File: src/rtl/stage_4_accumulate.sv
// Adds each float pair on one shared fp_add core and accumulates SAMPLES pair sums into result.
// Latency: start accepted at T gives done at T+2*ADD_LATENCY+2; one job in flight at a time.
// Busy starts are dropped, or held in a one-entry skid buffer when STAGE4_SKID_BUFFER_EN is defined.
module stage_4_accumulate #(
    parameter int FLOAT_DATA_WIDTH = 32,
    parameter int ADD_LATENCY      = 7,
    parameter int SAMPLES          = 4,
    parameter int COUNT_WIDTH      = 8
) (
    input  logic                        clk,
    input  logic                        rst,
    input  logic                        clk_en,
    input  logic                        start,
    input  logic [FLOAT_DATA_WIDTH-1:0] to_add_one,
    input  logic [FLOAT_DATA_WIDTH-1:0] to_add_two,
    input  logic                        acc_clear,
    output logic [FLOAT_DATA_WIDTH-1:0] result,
    output logic                        done,
    output logic                        working,
    output logic                        dropped
);
    localparam int W = FLOAT_DATA_WIDTH;

    typedef enum logic [1:0] {IDLE, ADD_PAIR, ADD_ACC, DONE_CHK} state_t;

    state_t                 state, state_next;
    logic [COUNT_WIDTH-1:0] lat_cnt, count;
    logic [W-1:0]           op_one, op_two, pair_sum, acc;
    logic [W-1:0]           fp_a, fp_b, fp_comb, fp_sum;
    logic                   clear_pend, start_ok, lat_last, fp_en, accept, drop, pending;
`ifdef STAGE4_SKID_BUFFER_EN
    logic [W-1:0]           buf_one, buf_two;
    logic                   take_pend, buf_store;
`endif

    // IEEE-754 single add, round to nearest even; subnormals flush to zero.
    function automatic logic [31:0] fp_add32(input logic [31:0] a, input logic [31:0] b);
        logic [31:0] x, y, r;
        logic [27:0] mx, my, sum;
        logic [9:0]  ex;
        logic [7:0]  d;
        logic [22:0] mant;
        logic [24:0] mr;
        logic        sticky;
        r = 32'h0;
        if (a[30:23] == 8'hFF || b[30:23] == 8'hFF) begin
            if ((a[30:23] == 8'hFF && a[22:0] != 23'h0) || (b[30:23] == 8'hFF && b[22:0] != 23'h0))
                r = 32'h7FC0_0000;
            else if (a[30:23] == 8'hFF && b[30:23] == 8'hFF && a[31] != b[31])
                r = 32'h7FC0_0000;
            else
                r = (a[30:23] == 8'hFF) ? a : b;
        end else if (a[30:23] == 8'h00) begin
            r = (b[30:23] == 8'h00) ? {a[31] & b[31], 31'h0} : b;
        end else if (b[30:23] == 8'h00) begin
            r = a;
        end else begin
            if (a[30:0] >= b[30:0]) begin x = a; y = b; end
            else begin x = b; y = a; end
            d      = x[30:23] - y[30:23];
            mx     = {2'b01, x[22:0], 3'b000};
            my     = {2'b01, y[22:0], 3'b000};
            sticky = 1'b0;
            for (int i = 0; i < 27; i++) begin
                if (i < int'(d)) begin
                    sticky = sticky | my[0];
                    my     = my >> 1;
                end
            end
            my[0] = my[0] | sticky;
            sum   = (x[31] == y[31]) ? mx + my : mx - my;
            ex    = {2'b00, x[30:23]};
            if (sum != 28'h0) begin
                if (sum[27]) begin
                    sum = {1'b0, sum[27:2], sum[1] | sum[0]};
                    ex  = ex + 10'd1;
                end else begin
                    for (int i = 0; i < 26; i++) begin
                        if (!sum[26]) begin
                            sum = sum << 1;
                            ex  = ex - 10'd1;
                        end
                    end
                end
                mant = sum[25:3];
                if (sum[2] && (sum[1] || sum[0] || sum[3])) begin
                    mr = {2'b01, mant} + 25'd1;
                    if (mr[24]) begin
                        mant = mr[23:1];
                        ex   = ex + 10'd1;
                    end else begin
                        mant = mr[22:0];
                    end
                end
                if (ex[9] || ex == 10'd0)  r = {x[31], 31'h0};
                else if (ex >= 10'd255)    r = {x[31], 8'hFF, 23'h0};
                else                       r = {x[31], ex[7:0], mant};
            end
        end
        return r;
    endfunction

    assign fp_a    = (state == ADD_ACC) ? pair_sum : op_one;
    assign fp_b    = (state == ADD_ACC) ? acc      : op_two;
    assign fp_comb = fp_add32(fp_a, fp_b);

    // The FSM's own capture register is the last of the ADD_LATENCY stages.
    generate
        if (ADD_LATENCY == 1) begin : g_lat1
            assign fp_sum = fp_comb;
        end else begin : g_pipe
            logic [W-1:0] pipe [ADD_LATENCY-1];
            always_ff @(posedge clk) begin
                if (rst) begin
                    pipe <= '{default: '0};
                end else if (fp_en) begin
                    pipe[0] <= fp_comb;
                    for (int i = 1; i < ADD_LATENCY - 1; i++) pipe[i] <= pipe[i-1];
                end
            end
            assign fp_sum = pipe[ADD_LATENCY-2];
        end
    endgenerate

    assign start_ok = clk_en && start;
    assign lat_last = (lat_cnt == COUNT_WIDTH'(ADD_LATENCY - 1));
    assign working  = (state != IDLE) || pending;

    always_comb begin
        state_next = state;
        accept     = 1'b0;
        fp_en      = 1'b0;
        drop       = 1'b0;
`ifdef STAGE4_SKID_BUFFER_EN
        take_pend  = 1'b0;
        buf_store  = 1'b0;
`endif
        case (state)
            IDLE: begin
                if (start_ok && !pending) begin
                    accept     = 1'b1;
                    state_next = ADD_PAIR;
                end
`ifdef STAGE4_SKID_BUFFER_EN
                if (pending) begin
                    take_pend  = 1'b1;
                    buf_store  = start_ok;
                    state_next = ADD_PAIR;
                end
`endif
            end
            ADD_PAIR: begin
                fp_en = 1'b1;
                if (lat_last) state_next = ADD_ACC;
            end
            ADD_ACC: begin
                fp_en = 1'b1;
                if (lat_last) state_next = DONE_CHK;
            end
            default: state_next = IDLE;
        endcase
        if (start_ok && state != IDLE) begin
`ifdef STAGE4_SKID_BUFFER_EN
            drop      = pending;
            buf_store = !pending;
`else
            drop      = 1'b1;
`endif
        end
    end

`ifdef STAGE4_SKID_BUFFER_EN
    always_ff @(posedge clk) begin
        if (rst) begin
            pending <= 1'b0;
            buf_one <= '0;
            buf_two <= '0;
        end else if (buf_store) begin
            pending <= 1'b1;
            buf_one <= to_add_one;
            buf_two <= to_add_two;
        end else if (take_pend) begin
            pending <= 1'b0;
        end
    end
`else
    assign pending = 1'b0;
`endif

    always_ff @(posedge clk) begin
        if (rst) begin
            state      <= IDLE;
            lat_cnt    <= '0;
            count      <= '0;
            op_one     <= '0;
            op_two     <= '0;
            pair_sum   <= '0;
            acc        <= '0;
            result     <= '0;
            done       <= 1'b0;
            dropped    <= 1'b0;
            clear_pend <= 1'b0;
        end else begin
            state   <= state_next;
            done    <= 1'b0;
            dropped <= drop;
            lat_cnt <= (fp_en && !lat_last) ? lat_cnt + 1'b1 : '0;
            if (accept) begin
                op_one <= to_add_one;
                op_two <= to_add_two;
            end
`ifdef STAGE4_SKID_BUFFER_EN
            else if (take_pend) begin
                op_one <= buf_one;
                op_two <= buf_two;
            end
`endif
            if (state == ADD_PAIR && lat_last) pair_sum <= fp_sum;
            if ((state == ADD_PAIR || state == ADD_ACC) && acc_clear) clear_pend <= 1'b1;
            case (state)
                IDLE: begin
                    if (acc_clear) begin
                        acc   <= '0;
                        count <= '0;
                    end
                end
                ADD_ACC: begin
                    if (lat_last) begin
                        acc   <= fp_sum;
                        count <= count + 1'b1;
                    end
                end
                DONE_CHK: begin
                    clear_pend <= 1'b0;
                    // A clear seen while busy discards the sample just accumulated.
                    if (clear_pend || acc_clear) begin
                        acc   <= '0;
                        count <= '0;
                    end else if (count == COUNT_WIDTH'(SAMPLES)) begin
                        result <= acc;
                        done   <= 1'b1;
                        acc    <= '0;
                        count  <= '0;
                    end
                end
                default: ;
            endcase
        end
    end
endmodule

File: config.mk
export PLATFORM = ihp-sg13g2
export DESIGN_NAME = stage_4_accumulate
export DESIGN_NICKNAME = d
export VERILOG_FILES = /design/src/rtl/stage_4_accumulate.sv
export SDC_FILE = /design/constraint.sdc
export NUM_CORES = 2
export LEC_CHECK = 0
export ABC_AREA = 0
export BUFFER_PORTS_ARGS = -buffer_cell sg13g2_buf_2
export CORE_MARGIN = 22
export CORE_UTILIZATION = 40
export DETAILED_ROUTE_END_ITERATION = 6
export GPL_TIMING_DRIVEN = 0
export PLACE_DENSITY = 0.55
export RECOVER_POWER = 50
export SYNTH_ARGS = -nofsm -noshare
export SYNTH_HDL_FRONTEND = slang
export SYNTH_SLANG_ARGS = --single-unit
export TNS_END_PERCENT = 100
File: constraint.sdc
create_clock -name clk -period 18 [get_ports clk]
set_input_delay 0.9 -clock clk [delete_from_list [all_inputs] [get_ports clk]]
set_output_delay 0.9 -clock clk [all_outputs]
set_load 0.1 [all_outputs]
==> out/results.txt <==
Static Leakage: 6733 nW
share of the synthesized area in the top cell type: 0.2447
kind of critical path: flip-flop to flip-flop
WP data arrival: 16.59 ns
Iter 0 DRT Violations: 3748
Slew Limit Fails: 0
clock power share: 0.126
Die ar.: 226600 um^2
first-pass GRT wire length: 355400 um
Synth cell types: 49
WP data required: 18.15 ns
Clock Skew: 0.01623 ns
DRC viols: 0
GRT Util Overall: 0.1362
fillers: 12010
# placed instances: 6767
I/O pins: 104
total gr overflow: 0
post-route ant nets: 0
post-DR vias/cell: 6.861
Initial Util: 0.4016
Wirelength per Cell: 36.11 um
# port buffers: 102
Post-Route WL: 246500 um
post-CTS setup buffer count: 0
Cell Area, Synth: 74670 um^2
number of max-cap violations: 0
Worst Path Max Fanout: 8
NumNets Final: 6894
HP Class: flip-flop to flip-flop
Setup Total Neg Slack: 0 ns
startpoint types: flip-flop
# Taps: 0
initial antenna violation count: 1
largest net degree at the start of global routing: 9
DRT Pass-1 Iters: 7
sw power: 2.638 mW
GPL Wtd Cong: 0.5519
Power Density: 68.86 nW/um^2
Vias: 46830
critical path's slowest cell: dlygate4sd3_1
Max Buffers Root-to-Sink: 3
worst-margin pin slew: 0.8870 ns
vias in the first global route: 45250
CTS tree: built
height of the chip: 476.1 um
CTS clk-pin slew, worst paths: 0.03 ns
wire length on Metal3: 111500 um
Worst R2R Path Depth: 94
Tmin final: 16.44 ns
most frequent CP cell: buf_1
Final Power: 5.724 mW
Worst Hold Depth: 2
CTS resizes: 0
Die Width: 476.1 um
post-DP HPWL: 207100 um
sw frac: 0.4610
Synth Area per Inst: 12.56 um^2
CTS Hold Buffers Added: 0
Yosys Warn Count: 1
P&R area growth vs syn: 11.31%
Internal: 3.078 mW
clock root buffer: buf_16
Worst-Skew Late Latency: 0.29 ns
n_diodes: 0
Final Hold Vio Count: 0
WL Metal2: 111600 um
status: finished, final reports clean
Seq/Total Area, Yosys: 0.2447
clk sink count: 373
Site Rows: 114
RSZ-0062 raised after global routing: false
# setup viols final: 0
max-fanout violation count: 0
# H-tree levels: 3
core area: 186000 um^2
FF+latch count, synth: 373
register share of total power: 0.201
Comb power frac: 0.673
cell taking the most area after synthesis: dfrbpq_1
period utilization: 0.9132
CTS Buf Count: 56
Metal4 WL post-DR: 21150 um
ranking of synthesized cells by area: dfrbpq_1 (24%), nand2_1 (9.5%), a21oi_1 (8.0%), buf_1 (4.5%), o21ai_1 (4.3%)
share of layout cells above drive strength 1: 0.1028
slew margin rel.: 0.6463
Cell Count, Final, Fillers Out: 6826
Syn Inst Count: 5947
CP peak stage delay: 0.51 ns
Max Clk Rate: 60.84 MHz
Max IR drop VDD: 2.120 mV
crit path capture type: flip-flop
Synth Flop Type: dfrbpq_1
-- routing by layer --
metal   vias to the layer above  track usage  share of wire
Metal1                    22090            -              -
Metal4                      176      0.01185          0.086
Metal5                        -     0.002341         0.0089
Metal3                     2564       0.2223           0.45
Metal2                    22010       0.3179           0.45
-- registers in the layout, indices dropped and copies added, names as in the netlist, 2 cells and up --
signal / count
count: 8
state: 2
result: 32
lat_cnt: 8
op_two: 32
op_one: 32
acc: 32
g_pipe.pipe: 160
pair_sum: 32
fp_sum: 32
-- power groups by stage --
stage | combinational, mW | clock, mW | sequential (mW)
after floorplan | 2.63 | 0 | 1.16
after global placement | 3.62 | 0 | 1.16
after detailed placement | 3.73 | 0 | 1.16
after CTS | 3.75 | 0.720 | 1.15
after global routing | 4.12 | 0.748 | 1.15
final | 3.85 | 0.719 | 1.15
-- cell usage in the layout (no fill, tap or decap), types with 32 or more instances in the layout --
| master | Yosys | layout |
|---|---|---|
| a21o_1 | 166 | 166 |
| a21oi_1 | 660 | 660 |
| a221oi_1 | 209 | 209 |
| a22oi_1 | 117 | 117 |
| and2_1 | 143 | 143 |
| and3_1 | 53 | 53 |
| and4_1 | 42 | 42 |
| buf_1 | 461 | 858 |
| buf_16 | 23 | 77 |
| buf_2 | 184 | 243 |
| buf_4 | 155 | 154 |
| buf_8 | 107 | 100 |
| dfrbpq_1 | 373 | 373 |
| inv_1 | 95 | 96 |
| mux2_1 | 120 | 120 |
| nand2_1 | 982 | 982 |
| nand2b_1 | 139 | 139 |
| nand3_1 | 221 | 221 |
| nand3b_1 | 44 | 44 |
| nand4_1 | 125 | 125 |
| nor2_1 | 400 | 400 |
| nor2b_1 | 65 | 65 |
| nor3_1 | 174 | 174 |
| nor3_2 | 32 | 32 |
| nor4_1 | 73 | 73 |
| o21ai_1 | 355 | 355 |
| or2_1 | 75 | 75 |
| or3_1 | 37 | 37 |
| or4_1 | 33 | 33 |
| tiehi | 1 | 373 |
| xnor2_1 | 130 | 130 |
| xor2_1 | 45 | 45 |
-- worst max-delay path, delay by kind of cell (launching register included) --
family          cells  cell delay, ns
buf+inv            56            9.86
mux                 1            0.21
simple gates       20            3.08
flops               1            0.17
compound gates     16            2.78
xor+xnor            1            0.18
-- Yosys cell counts (all sizes together) (141+ instances only) --
| master | n |
|---|---|
| o21ai | 355 |
| nor2 | 415 |
| a21o | 167 |
| dfrbpq | 373 |
| nor3 | 206 |
| and2 | 145 |
| nand3 | 221 |
| buf | 930 |
| a21oi | 688 |
| nand2b | 141 |
| a221oi | 209 |
| nand2 | 993 |
-- stage by stage --
stage	setup WS (ns)	cell area (um^2)	util	hold slack [ns]
global placement	6.718	78300	0.4211	0.2747
finish	1.563	83120	0.4470	0.2875
global route	0.7661	83120	0.4470	0.3078
CTS	2.764	83400	0.4485	0.2913
detailed placement	2.823	80810	0.4346	0.2841
floorplan	9.473	77370	-	0.2623
-- path summary, 6_finish.rpt --
kind,from,end,slack (ns)
worst max-delay path,state[1],g_pipe.pipe[171],1.56
worst min-delay path,clear_pend,clear_pend,0.29
worst max register to register,state[1],g_pipe.pipe[171],1.56
worst min register to register,clear_pend,clear_pend,0.29
-- area by class of cell --
class | count | area (um^2) | share of cell area
Buffer | 934 | 10670 | 0.1283
Sequential cell | 373 | 18270 | 0.2198
Multi-Input combinational cell | 4541 | 44960 | 0.5409
Tie cell | 373 | 2707 | 0.03257
Timing Repair Buffer | 448 | 3371 | 0.04056
Clock buffer | 57 | 2586 | 0.03111
Inverter | 98 | 542.5 | 0.006527
Clock inverter | 2 | 12.70 | 0.0001528
-- cell families after synthesis --
group                     share of synthesized area
and+or+nand+nor                              0.3168
AOI/OAI and AO/OA                            0.2148
buffers and inverters                        0.1531
DFF                                          0.2447
xor gates and xnor gates                    0.03402
muxes                                       0.03643
other                                    0.00009720
Power figures use the tool's default switching activity.
